==> src/rtl/pc_sequencer.sv <==
// Instruction-fetch sequencer: walks instruction memory on start, issues datapath
// instructions with valid/stall handshake, and executes LOOP/HALT locally.
module pc_sequencer #(
    parameter int              ADDR_W      = 16,
    parameter logic [ADDR_W-1:0] START_ADDR = {ADDR_W{1'b0}},
    parameter logic [3:0]      LOOP_OPCODE = 4'hE,
    parameter logic [3:0]      HALT_OPCODE = 4'hF
) (
    input  logic              clock,
    input  logic              reset_n,
    input  logic              start,
    input  logic [15:0]       epochs,
    output logic [ADDR_W-1:0] imem_addr,
    input  logic [15:0]       imem_rdata,
    input  logic              stall,
    output logic [15:0]       instr,
    output logic              instr_valid,
    output logic              busy,
    output logic              done,
    output logic [15:0]       epoch_count
);

    typedef enum logic [1:0] {
        ST_IDLE  = 2'd0,
        ST_FETCH = 2'd1,
        ST_ISSUE = 2'd2,
        ST_DONE  = 2'd3
    } state_t;

    state_t            state_r, state_next_s;
    logic [ADDR_W-1:0] pc_r, pc_next_s;
    logic [15:0]       instr_r, instr_next_s;
    logic              instr_valid_r, instr_valid_next_s;
    logic              busy_r, busy_next_s;
    logic              done_r, done_next_s;
    logic [15:0]       epoch_count_r, epoch_count_next_s;
    logic [3:0]        opcode_s;
    logic [ADDR_W-1:0] pc_inc_s;

    // Loop target field is zero-extended, then truncated to the PC width.
    function automatic logic [ADDR_W-1:0] loop_target(input logic [7:0] field);
        logic [ADDR_W+7:0] wide_s;
        wide_s = {{ADDR_W{1'b0}}, field};
        return wide_s[ADDR_W-1:0];
    endfunction

    assign opcode_s = imem_rdata[15:12];
    assign pc_inc_s = pc_r + {{(ADDR_W-1){1'b0}}, 1'b1};

    // Next-state and next-register-value decode.
    always_comb begin
        state_next_s       = state_r;
        pc_next_s          = pc_r;
        instr_next_s       = instr_r;
        instr_valid_next_s = 1'b0;
        busy_next_s        = busy_r;
        done_next_s        = 1'b0;
        epoch_count_next_s = epoch_count_r;
        case (state_r)
            ST_IDLE: begin
                if (start) begin
                    if (epochs != 16'd0) begin
                        pc_next_s          = START_ADDR;
                        epoch_count_next_s = epochs;
                        busy_next_s        = 1'b1;
                        state_next_s       = ST_FETCH;
                    end else begin
                        done_next_s  = 1'b1;
                        state_next_s = ST_DONE;
                    end
                end else begin
                    state_next_s = ST_IDLE;
                end
            end
            ST_FETCH: begin
                state_next_s = ST_ISSUE;
            end
            ST_ISSUE: begin
                // Control opcodes bypass stall; they never reach the datapath.
                if (opcode_s == HALT_OPCODE) begin
                    busy_next_s  = 1'b0;
                    done_next_s  = 1'b1;
                    state_next_s = ST_DONE;
                end else if (opcode_s == LOOP_OPCODE) begin
                    if (epoch_count_r > 16'd1) begin
                        epoch_count_next_s = epoch_count_r - 16'd1;
                        pc_next_s          = loop_target(imem_rdata[11:4]);
                    end else begin
                        pc_next_s = pc_inc_s;
                    end
                    state_next_s = ST_FETCH;
                end else if (!stall) begin
                    instr_next_s       = imem_rdata;
                    instr_valid_next_s = 1'b1;
                    pc_next_s          = pc_inc_s;
                    state_next_s       = ST_FETCH;
                end else begin
                    // Holding the PC keeps the memory read data stable.
                    state_next_s = ST_ISSUE;
                end
            end
            ST_DONE: begin
                busy_next_s  = 1'b0;
                state_next_s = ST_IDLE;
            end
            default: begin
                busy_next_s  = 1'b0;
                state_next_s = ST_IDLE;
            end
        endcase
    end

    // FSM state register.
    always_ff @(posedge clock or negedge reset_n) begin
        if (!reset_n) begin
            state_r <= ST_IDLE;
        end else begin
            state_r <= state_next_s;
        end
    end

    // Datapath and output registers.
    always_ff @(posedge clock or negedge reset_n) begin
        if (!reset_n) begin
            pc_r          <= {ADDR_W{1'b0}};
            instr_r       <= 16'd0;
            instr_valid_r <= 1'b0;
            busy_r        <= 1'b0;
            done_r        <= 1'b0;
            epoch_count_r <= 16'd0;
        end else begin
            pc_r          <= pc_next_s;
            instr_r       <= instr_next_s;
            instr_valid_r <= instr_valid_next_s;
            busy_r        <= busy_next_s;
            done_r        <= done_next_s;
            epoch_count_r <= epoch_count_next_s;
        end
    end

    assign imem_addr   = pc_r;
    assign instr       = instr_r;
    assign instr_valid = instr_valid_r;
    assign busy        = busy_r;
    assign done        = done_r;
    assign epoch_count = epoch_count_r;

endmodule

==> config.mk <==
export PLATFORM = ihp-sg13g2
export DESIGN_NAME = pc_sequencer
export DESIGN_NICKNAME = d
export VERILOG_FILES = /design/src/rtl/pc_sequencer.sv
export SDC_FILE = /design/constraint.sdc
export NUM_CORES = 1
export LEC_CHECK = 0
export ABC_AREA = 1
export BUFFER_PORTS_ARGS = -buffer_cell sg13g2_buf_2
export CORE_MARGIN = 25
export CORE_UTILIZATION = 45
export DETAILED_ROUTE_END_ITERATION = 10
export PLACE_DENSITY = 0.71
export SLEW_MARGIN = 30
export SYNTH_ARGS = -nofsm -noshare
export SYNTH_HDL_FRONTEND = slang
export SYNTH_SLANG_ARGS = --single-unit
==> constraint.sdc <==
create_clock -name clock -period 1.4 [get_ports clock]
set_input_delay 0.28 -clock clock [delete_from_list [all_inputs] [get_ports clock]]
set_output_delay 0.28 -clock clock [all_outputs]
set_load 0.1 [all_outputs]
[Yosys cells after proc, flatten, opt, wreduce, memory -nomap -nowiden]
Cells that the tools add are included.
Storage, ports and cells
  flip-flop bits (word level): 53
  input bits: 36
  output and inout port bits: 51
  word-level logic and storage cells: 64
Cells by class
  add/subtract/negate cells: 2
  order comparisons: 1
  equal/unequal tests: 12
  muxes and demuxes: 31
  bitwise logic cells: 3
  reductions and logical operators: 8
Operators by type and width (count)
  16-bit two-way mux: 11
  16-bit case mux with 2 select lines: 2
  16-bit by 1-bit adder with 16-bit output, second input constant: 1
  16-bit by 1-bit > comparator with 1-bit output, second input constant: 1
  16-bit nonzero test: 1
  16-bit by 1-bit subtractor with 16-bit output, second input constant: 1
  2-bit != test, second input constant: 6
  1-bit two-way mux: 10
  2-bit two-way mux: 5
  4-bit equality test, second input constant: 2
  2-bit case mux with 4 select lines: 1
  4-bit AND reduction: 2
  6-bit AND reduction: 1
  5-bit AND reduction: 1
  2-bit equality test, second input constant: 2
  3-bit != test, second input constant: 1
  1-bit inverter: 3
  1-bit case mux with 3 select lines: 1
  3-bit nonzero test: 1
  2-bit by 1-bit equality test with 1-bit output, second input constant: 1
  2-bit zero test: 1
  1-bit case mux with 2 select lines: 1
  2-bit nonzero test: 1

[Longest topological paths before layout]
Gate-level depths: netlist of the first run.
  depth in word-level cells: 5
  mapped depth: 15
  gate-level depth less buffers: 15

[Least setup slack after synthesis of the first run]
Ideal clock, no wire load.
  path type: register to register
  start: register pc_r[0], in the netlist imem_addr[0]
  end: register pc_r[15], in the netlist imem_addr[15]
  setup time: 122 ps
  arrival: 1670 ps
  data required time: 1278 ps
  path slack: -392 ps
  cell stages (with the launch flop): 12
  buffers on the path: 0
  period minus slack after synthesis: 1792 ps
  cell sequence: dfrbpq_1 nand2_2 nor3_2 nand4_1 nor3_2 nand3_1 nor3_2 nand3_1 nand2_2 nand2_2 nand2_1 nand2_1
On the way
  longest elaborated chain between the ends: 5
  elaborated cells on any way between the ends: 6
  classes of those cells: add/sub: 1; mux: 5
RTL lines
  start: declaration: line 31  | logic [ADDR_W-1:0] pc_r, pc_next_s;
  start signal: assignment: line 125  | pc_r <= {ADDR_W{1'b0}};
  start signal: assignment: line 132  | pc_r <= pc_next_s;
  16-bit by 1-bit adder with 16-bit output *: line 48  | assign pc_inc_s = pc_r + {{(ADDR_W-1){1'b0}}, 1'b1};
  16-bit two-way mux, on equally long branches: line 92, 85
  16-bit two-way mux *: line 84  | end else if (opcode_s == LOOP_OPCODE) begin
  16-bit two-way mux *: line 80  | if (opcode_s == HALT_OPCODE) begin
  16-bit case mux with 2 select lines *: line 59  | case (state_r)
Mark *: on every way between the ends. The rest lies on a longest branch, timed or not. The select of a mux whose other input is x is not followed.
A chain may end at the register's enable or synchronous reset.

[Worst setup path in the final report of the first run]
  start: register epoch_count_r[0], in the netlist epoch_count[0]
  end: register pc_r[11], in the netlist imem_addr[11]
On the way
  longest elaborated chain between the ends: 5
RTL lines
  start: declaration: line 36  | logic [15:0] epoch_count_r, epoch_count_next_s;
  start signal: assignment: line 137  | epoch_count_r <= epoch_count_next_s;
  16-bit by 1-bit > comparator with 1-bit output: line 85  | if (epoch_count_r > 16'd1) begin
  16-bit two-way mux: line 85
  16-bit two-way mux: line 84
  16-bit two-way mux: line 80
  16-bit case mux with 2 select lines: line 59
No other way between the ends. The select of a mux whose other input is x is not followed.

==> impl_metrics.toml, run 1 <==
[status]
status = "finished with violations"
violations = "negative setup slack"

[yosys]
ys_types = 28
muxShareOfSynthArea = 0.0216
synth-xor-area-share = 0.00576
netlist_area_um2 = 5040
yosysSeqAreaShare = 0.515
syn-num-nets = 373
yosys_warnings = 1
synth-main-ff-cell = "dfrbpq_1"
synth_top_area_share = 0.515
synth-compound-area-share = 0.157
synth-simple-area-share = 0.224
synth_top_area_cell = "dfrbpq_1"
avgSynthCellArea_um2 = 15.0
netlist_top_cells_area = "dfrbpq_1 51%, o21ai_1 8.3%, nor2_1 5.8%"
netlist_instances = 337
synth-seq-cells = 53
synth_comb_area_leader = "simple AND/OR/NAND/NOR gates"

[timing]
fin_skew_ns = 0.0100
rsz0062_at_grt = "yes"
max-slew-margin-rel = 0.868
worst_pin_slew_ns = 0.330
fin_setup_tns_ns = -0.624
fmax_mhz = 676
slew_viol_final = 0
finalSetupViolCount = 16
final-hold-violation-count = 0
final.min_clock_period_ns = 1.48
postLayoutSetupSlackWorst_ns = -0.0795
fin_crit_sh = 1.06
drv_fanout = 0

[drt]
drc = 0
route.metal3.wl_um = 5450
postRouteAntennaNets = 0
totalWireLength_um = 12400
routedWlPerCell_um = 24.0
vias_per_cell = 5.57
num_vias = 2871
metal2_length_um = 6620
drtIter0Drc = 220
wl_metal4_um = 296
firstDrtPassIters = 4

[setup_path]
reg2reg_depth = 14
worst_ep_arrival_time_ns = 1.60
r2r_slack_ns = -0.08
crit_required_ns = 1.52
r2r-end = "imem_addr[11]"
worstSetupEndpointType = "register"
path_max_fanout = 3
crit_path_end = "imem_addr[11]"
crit_start = "epoch_count[0]"
crit_path_start_kind = "register"
worst-setup-path-type = "reg -> reg"
r2r_start = "epoch_count[0]"

[power_and_ir_drop]
leakage_uw = 0.283
vdd_ir_drop_max_v = 0.0162
clock_power_share = 0.079
pwr-share-comb = 0.515
p_int_uw = 4120
p_per_area_nw_per_um2 = 1130
power_frac_seq = 0.406
power_switching_uw = 3540
swShare = 0.462
power_uw = 7660

[floorplan]
core_um2 = 10700
ios = 87
die-area_um2 = 24300
die_width_um = 156
nWellTaps = 0
initial_core_util = 0.470
fp.dieH_um = 156
row_count = 27

[grt]
grt_pass1_wl_um = 18100
grt_max_degree = 9
grt_usage = 0.0670
antenna_found_initial = 0
grt_overflow_total = 0
grt_pass1_vias = 2826

[flow_run]
cap_violations = 0

[min_path]
hold_class = "in -> reg"

[placed_design]
hpwlAfterDp_um = 9580
portBuffers = 86
place_area_um2 = 6250
globalplace.congestion = 0.542

[clock_tree]
worstSkewPairLatency_ns = 0.24
cts_buffer_depth = 2
cts-buffers-inserted = 9
cts_tree = "done"
h-tree-depth = 3
cts.sinks = 53
cts_root_buf = "buf_4"
cts.clk_slew.worst_paths_ns = 0.06

[final_layout]
diodes = 0
register_area_um2 = 2610
layout_common_cells = "97 x buf_2, 71 x buf_1, 47 x inv_1"
layout-drive-gt1-share = 0.322
area_growth_pct = 34.3
nets = 547
final_common_cell = "buf_2"
fillers = 588
multi_input_area_um2 = 2140
stdcell_area_um2 = 6770
[power groups by stage]
stage	sequential, µW	combinational, µW	clock [µW]
global route	3160	4180	677
CTS	3120	3820	620
detailed placement	3140	3790	0
finish	3110	3950	602
global placement	3130	3760	0
floorplan	4970	1040	0
[sequential cells by signal (all words and copies together), names as in the netlist]
name,cells
instr_valid,1
epoch_count,16
instr,16
imem_addr,16
done,1
state_r,2
busy,1
[worst max-delay path, cell delays in order (launching register included)]
cell and delay, ns:
dfrbpq_2 0.19, inv_2 0.04, nand3_1 0.13, nor2_2 0.10, nand2_2 0.08, nor2_2 0.08, nand2_2 0.06, nor2_2 0.09
nand2_2 0.07, nand2_2 0.05, nand2_2 0.07, buf_8 0.09, nor2_2 0.06, nand4_1 0.17, o21ai_1 0.08
[layout make-up]
cell class / count / area share
Clock buffer: 12 / 0.0225
Clock inverter: 3 / 0.00241
Multi-Input combinational cell: 223 / 0.316
Sequential cell: 53 / 0.386
Inverter: 52 / 0.0461
Timing Repair Buffer: 172 / 0.228
[timing repair]
| action | 4_1_cts | 5_1_grt |
|---|---|---|
| setup buffers | 6 | 25 |
| endpoints found under the hold margin | 0 | 0 |
| endpoints found under the setup margin | 9 | 32 |
| hold buffers | 0 | 0 |
| pin swaps | 5 | 11 |
| gates resized for setup | 3 | 26 |
[layer usage]
| layer | up-vias | GRT usage | share of wire |
|---|---|---|---|
| Metal2 | 1301 | 0.171 | 0.53 |
| Metal5 | - | 0 | 0.00048 |
| Metal4 | 3 | 0 | 0.024 |
| Metal1 | 1503 | - | - |
| Metal3 | 64 | 0.104 | 0.44 |
[cell families after synthesis]
logic type                after synthesis
and+or+nand+nor                       130
AOI/OAI and AO/OA                      85
buffers and inverters                  61
DFF                                    53
muxes                                   6
xor gates and xnor gates                2
[cells in the mapped netlist, types with 2 or more instances]
| master | n |
|---|---|
| dfrbpq_1 | 53 |
| inv_1 | 49 |
| o21ai_1 | 46 |
| nor2_1 | 40 |
| a21oi_1 | 31 |
| nand2_1 | 27 |
| nand3_1 | 14 |
| nand2b_1 | 11 |
| nand2_2 | 9 |
| buf_1 | 7 |
| a22oi_1 | 6 |
| mux2_1 | 6 |
| nand4_1 | 6 |
| nor2_2 | 5 |
| and2_1 | 3 |
| nor2b_1 | 3 |
| nor3_1 | 3 |
| nor3_2 | 3 |
| nor4_1 | 3 |
| buf_8 | 2 |
| inv_2 | 2 |
| xnor2_1 | 2 |
[worst min-delay path by stage]
stage / from / endpoint / depth (start not counted)
after floorplan: state_r[1] / busy / 1
after global placement: state_r[1] / busy / 1
after detailed placement: state_r[1] / busy / 1
after CTS: imem_rdata[11] / instr[11] / 3
after global routing: imem_rdata[1] / instr[1] / 2
final: imem_rdata[5] / instr[5] / 3
[per-stage QoR]
| step | hold WS, ns | setup WS (ns) | util | std cells |
|---|---|---|---|---|
| after detailed placement | 0.278 | -0.0890 | 0.582 | 474 |
| after floorplan | 0.258 | -0.208 | - | 337 |
| after global placement | 0.268 | -0.0512 | 0.582 | 474 |
| after CTS | 0.219 | -0.0247 | 0.603 | 495 |
| final | 0.232 | -0.0795 | 0.631 | 515 |
| after global routing | 0.219 | -0.197 | 0.631 | 515 |
Note: power is estimated with default switching activity, not from simulation.
==> inputs of run 2 (changes only) <==
--- a/config.mk
+++ b/config.mk
@@ -9,9 +9,11 @@
 export BUFFER_PORTS_ARGS = -buffer_cell sg13g2_buf_2
 export CORE_MARGIN = 25
 export CORE_UTILIZATION = 45
+export CTS_BUF_LIST = sg13g2_buf_4
 export DETAILED_ROUTE_END_ITERATION = 10
-export PLACE_DENSITY = 0.71
+export PLACE_DENSITY = 0.68
 export SLEW_MARGIN = 30
 export SYNTH_ARGS = -nofsm -noshare
 export SYNTH_HDL_FRONTEND = slang
 export SYNTH_SLANG_ARGS = --single-unit
+export TNS_END_PERCENT = 20
==> constraint.sdc (replaced) <==
create_clock -name clock -period 1.38 [get_ports clock]
set_input_delay 0.276 -clock clock [delete_from_list [all_inputs] [get_ports clock]]
set_output_delay 0.276 -clock clock [all_outputs]
set_load 0.1 [all_outputs]
==> run 2 against run 1 <==
The flow still finishes with violations (negative setup slack). Count of clock-buffer cells in the layout fell by 3. Critical path type unchanged. Clock skew fell by 0.0011 ns. Sequential power rose by 2%. Maximum frequency rose by 2.3%. Hold slack improved by 0.010 ns. First-iteration DRC count fell by 24%. Worst setup slack improved by 0.014 ns. Sequential cell count did not move. Final area fell by 3.2%. Combinational power fell by 1%.
==> impl_metrics.toml, run 2 (synthesized netlist as in run 1, its figures left out) <==
[grt]
grt_max_degree = 9
grt_usage = 0.0662
grt_pass1_vias = 2897
busiest_layer = "Metal2"
grt_util_metal2 = 0.161
use_metal3 = 0.109
metal4_usage = 0
grt_pass1_wl_um = 18300
grt_overflow_total = 0
antenna_found_initial = 0

[timing]
postLayoutSetupSlackWorst_ns = -0.0657
rsz0062_at_grt = "yes"
final-hold-violation-count = 0
drv_fanout = 0
fin_skew_ns = 0.00891
fin_hold_ws_ns = 0.242
finalSetupViolCount = 27
fin_crit_sh = 1.05
fin_setup_tns_ns = -0.705
max-slew-margin-rel = 0.900
final.min_clock_period_ns = 1.45
worst_pin_slew_ns = 0.250
fmax_mhz = 692
slew_viol_final = 0

[setup_path]
r2r_start = "epoch_count[0]"
crit_required_ns = 1.49
crit_path_frequent_cell = "nor2_2"
path_max_fanout = 3
crit_path_max_incr_delay_ns = 0.20
path_delay_family = "simple AND/OR/NAND/NOR gates"
worst-setup-path-type = "reg -> reg"
r2r-end = "epoch_count[11]"
crit_start = "epoch_count[0]"
r2r_slack_ns = -0.07
crit_path_start_kind = "register"
worst_ep_arrival_time_ns = 1.56
worstSetupEndpointType = "register"
reg2reg_depth = 15
timing.critical_path.buf_inv = 3
worstPathCellList = "inv_2 -> nand3_1 -> nor2_2 -> nand2_2 -> nor2_2 -> nand2_2 -> nor2_2 -> buf_1 -> nand2_2 -> nor2_2 -> nand2b_1 -> inv_1 -> nor2_1 -> o21ai_1 -> o21ai_1"
slowest_stage = "dfrbpq_2"

[drt]
drc = 0
firstDrtPassIters = 4
vias_per_cell = 5.56
drtIter0Drc = 167
num_vias = 2790
totalWireLength_um = 11800
routedWlPerCell_um = 23.5
postRouteAntennaNets = 0

[final_layout]
layout_common_cells = "92 x buf_2, 59 x buf_1, 52 x inv_1"
final_common_cell = "buf_2"
nets = 533
area_growth_pct = 30.0
stdcell_area_um2 = 6560
fillers = 587
diodes = 0
post-route-util = 0.611
layout-drive-gt1-share = 0.293

[clock_tree]
cts_tree = "done"
worstSkewPairLatency_ns = 0.23
cts_buffer_depth = 2
holdBufCountCts = 0
cts.sinks = 53
cts_root_buf = "buf_4"
cts.clk_slew.worst_paths_ns = 0.05
cts-buffers-inserted = 9
h-tree-depth = 3

[floorplan]
row_count = 27
initial_core_util = 0.470
die_width_um = 156
nWellTaps = 0
die-area_um2 = 24300
ios = 87
core_um2 = 10700
fp.dieH_um = 156

[status]
status = "finished with violations"
violations = "negative setup slack"

[power_and_ir_drop]
clock_power_share = 0.077
vdd_ir_drop_max_v = 0.0120
swShare = 0.461
p_per_area_nw_per_um2 = 1170
power_switching_uw = 3530
power_frac_seq = 0.413
leakage_uw = 0.294
p_int_uw = 4120
pwr-share-comb = 0.510

[min_path]
hold_class = "in -> reg"
whs_path_depth = 3
whs_endpoint = "instr[11]"
hp-start = "imem_rdata[11]"

[placed_design]
place_area_um2 = 6300
hpwlAfterDp_um = 9820
globalplace.congestion = 0.575
portBuffers = 86

[flow_run]
cap_violations = 0
==> run 2: changes by cell type in the layout (fill, tap and decap cells not counted), sizes merged <==
cell / delta
inv: +4
buf: -17
==> run 2: cell type report <==
class | count | area, µm² | share of cell area
clock buffer | 9 | 131 | 0.0199
clock inverter | 7 | 38.1 | 0.00581
inverter | 52 | 299 | 0.0456
multi-input combinational | 223 | 2090 | 0.318
sequential | 53 | 2610 | 0.398
timing repair buffer | 158 | 1390 | 0.212
==> run 2: how the worst max path moves through the flow <==
| stage | end | cells past startpoint | slack [ns] |
|---|---|---|---|
| after CTS | imem_addr[11] | 14 | -0.03 |
| after detailed placement | imem_addr[1] | 11 | -0.14 |
| final | epoch_count[11] | 15 | -0.07 |
| after global routing | imem_addr[13] | 14 | -0.19 |
| after floorplan | imem_addr[15] | 11 | -0.23 |
| after global placement | imem_addr[11] | 11 | -0.08 |
==> run 2: power by group through the flow <==
| stage | sequential, µW | combinational (µW) | clock [µW] |
|---|---|---|---|
| 2_1_floorplan | 5040 | 1040 | 0 |
| 3_3_place_gp | 3170 | 3850 | 0 |
| 3_5_place_dp | 3190 | 3870 | 0 |
| 4_1_cts | 3160 | 3900 | 613 |
| 5_1_grt | 3210 | 4160 | 668 |
| 6_report | 3160 | 3910 | 589 |
==> run 2: per-layer routing <==
| layer | vias up | wire length, µm |
|---|---|---|
| Metal3 | 53 | 5500 |
| Metal1 | 1478 | - |
| Metal5 | - | 0 |
| Metal2 | 1259 | 6060 |
| Metal4 | 0 | 239 |
==> run 2: timing repair <==
action | in CTS | in global routing
cloned | 0 | 0
resized for setup | 7 | 6
setup buffers | 0 | 4
pin swaps | 1 | 7
setup endpoints to repair | 17 | 32
==> run 2: through the flow <==
stage | setup WS [ns] | cells | power, µW
floorplan | -0.228 | 337 | 6080
global placement | -0.0794 | 482 | 7020
detailed placement | -0.137 | 482 | 7060
CTS | -0.0273 | 498 | 7670
global route | -0.186 | 502 | 8030
finish | -0.0657 | 502 | 7650
==> run 2: worst reg2reg max path: stages (launching register included) <==
cell	delay (ns)
dfrbpq_2	0.20
inv_2	0.04
nand3_1	0.14
nor2_2	0.11
nand2_2	0.07
nor2_2	0.07
nand2_2	0.06
nor2_2	0.11
buf_1	0.11
nand2_2	0.06
nor2_2	0.07
nand2b_1	0.09
inv_1	0.04
nor2_1	0.03
o21ai_1	0.10
o21ai_1	0.06
==> inputs of run 3 (changes only) <==
--- a/config.mk
+++ b/config.mk
@@ -12,6 +12,7 @@
 export CTS_BUF_LIST = sg13g2_buf_4
 export DETAILED_ROUTE_END_ITERATION = 10
 export PLACE_DENSITY = 0.68
+export SKIP_LAST_GASP = 1
 export SLEW_MARGIN = 30
 export SYNTH_ARGS = -nofsm -noshare
 export SYNTH_HDL_FRONTEND = slang
==> run 3 against run 2 <==
The flow still finishes with violations (negative setup slack). Maximum frequency decreased by 0.94%. Sequential power about the same. Hold slack got worse by 0.0045 ns. Utilization up 0.61 points. Clock skew decreased by 0.00080 ns. Final area grew 1.0%. Routed wire length rose by 0.63%. Die area stayed put. Non-clock buffer count increased by 4. Clock power barely moved. Critical path type unchanged. First-iteration DRC count shrank 2.4%.
==> impl_metrics.toml, run 3 (synthesized netlist as in run 1, its figures left out) <==
[setup_path]
crit_start = "imem_addr[1]"
slowest_stage = "dfrbpq_2"
r2r_slack_ns = -0.08
r2r-end = "imem_addr[15]"
worstSetupEndpointType = "register"
crit_required_ns = 1.50
crit_path_frequent_cell = "nand2_2"
crit_path_end = "imem_addr[15]"
r2r_start = "imem_addr[1]"
worstPathCellList = "nand2_2 -> nor3_2 -> nand4_1 -> nor3_2 -> nand3_1 -> nor3_2 -> nand3_1 -> nand2_2 -> nand2_2 -> nand2_2 -> nand2_1"
path_max_fanout = 3
reg2reg_depth = 11
worst_ep_arrival_time_ns = 1.58
crit_path_max_incr_delay_ns = 0.20
worst-setup-path-type = "reg -> reg"
crit_path_start_kind = "register"

[status]
status = "finished with violations"
violations = "negative setup slack"

[final_layout]
area_growth_pct = 31.3
stdcell_area_um2 = 6620
layout-drive-gt1-share = 0.298
register_area_um2 = 2610
final_common_cell = "buf_2"
fillers = 586
layout_common_cells = "94 x buf_2, 61 x buf_1, 51 x inv_1"
post-route-util = 0.617
nets = 537
multi_input_area_um2 = 2090
diodes = 0

[drt]
vias_per_cell = 5.52
drc = 0
postRouteAntennaNets = 0
num_vias = 2791
drtIter0Drc = 163
wl_metal4_um = 181
routedWlPerCell_um = 23.5
firstDrtPassIters = 4
totalWireLength_um = 11900
route.metal3.wl_um = 5540
metal2_length_um = 6150

[clock_tree]
cts_buffer_depth = 2
h-tree-depth = 3
cts_root_buf = "buf_4"
holdBufCountCts = 0
cts_tree = "done"
cts-buffers-inserted = 9
cts.sinks = 53
cts.clk_slew.worst_paths_ns = 0.05
worstSkewPairLatency_ns = 0.23

[grt]
grt_max_degree = 9
grt_usage = 0.0662
antenna_found_initial = 0
grt_overflow_total = 0
grt_pass1_wl_um = 18300
grt_pass1_vias = 2897

[floorplan]
core_um2 = 10700
nWellTaps = 0
die-area_um2 = 24300
die_width_um = 156
initial_core_util = 0.470
ios = 87
row_count = 27
fp.dieH_um = 156

[timing]
final.min_clock_period_ns = 1.46
fin_crit_sh = 1.06
worst_pin_slew_ns = 0.237
final-hold-violation-count = 0
fin_skew_ns = 0.00810
fin_hold_ws_ns = 0.238
rsz0062_at_grt = "yes"
drv_fanout = 0
postLayoutSetupSlackWorst_ns = -0.0794
max-slew-margin-rel = 0.905
finalSetupViolCount = 22
slew_viol_final = 0
fmax_mhz = 685

[placed_design]
post-place-ws_ns = -0.137
globalplace.congestion = 0.575
hpwlAfterDp_um = 9820
portBuffers = 86
place_area_um2 = 6300

[power_and_ir_drop]
vdd_ir_drop_max_v = 0.0127
leakage_uw = 0.291
power_uw = 7650
p_per_area_nw_per_um2 = 1150

[flow_run]
cap_violations = 0

[min_path]
whs_path_depth = 3
hold_class = "in -> reg"
## run 3: cell count changes in the layout (fill, tap and decap cells not counted), sizes merged
cell  delta
buf      +4
## run 3: layout make-up
cell class / instances / area share
Clock inverter: 7 / 0.00575
Clock buffer: 9 / 0.0197
Timing Repair Buffer: 162 / 0.218
Inverter: 52 / 0.0471
Sequential cell: 53 / 0.394
Multi-Input combinational cell: 223 / 0.315
## run 3: how the worst min path moves through the flow
stage,to,start,slack (ns)
after floorplan,busy,state_r[1],0.26
after global placement,busy,state_r[1],0.27
after detailed placement,busy,state_r[1],0.27
after CTS,instr[0],imem_rdata[0],0.23
after global routing,instr[6],imem_rdata[6],0.22
final,instr[11],imem_rdata[11],0.24
## run 3: what timing repair did
item                       in CTS  in global routing
setup buffers                   0                  8
pin swaps                       0                 17
gates resized for setup         2                 18
setup endpoints to repair      17                 32
## run 3: where the power goes
| group | internal (µW) | total [µW] | switching (µW) |
|---|---|---|---|
| logic | 965 | 3910 | 2940 |
| clock network | 256 | 586 | 330 |
| registers | 2900 | 3150 | 254 |
## run 3: worst max-delay path, delay by kind of cell (launching register included)
kind             cells  cell delay, ns
AND/OR/NAND/NOR     11            1.15
flip-flops           1            0.20
## run 3: through the flow
step,TNS (ns),std cells
3_3_place_gp,-1.18,482
6_report,-0.836,506
2_1_floorplan,-3.31,337
5_1_grt,-3.62,506
3_5_place_dp,-2.14,482
4_1_cts,-0.260,498
## run 3: routing by layer
metal   up-vias  track usage  part of all wire
Metal5        -            0                 0
Metal4        0            0             0.015
Metal3       46        0.109              0.47
Metal2     1260        0.161              0.52
Metal1     1485            -                 -
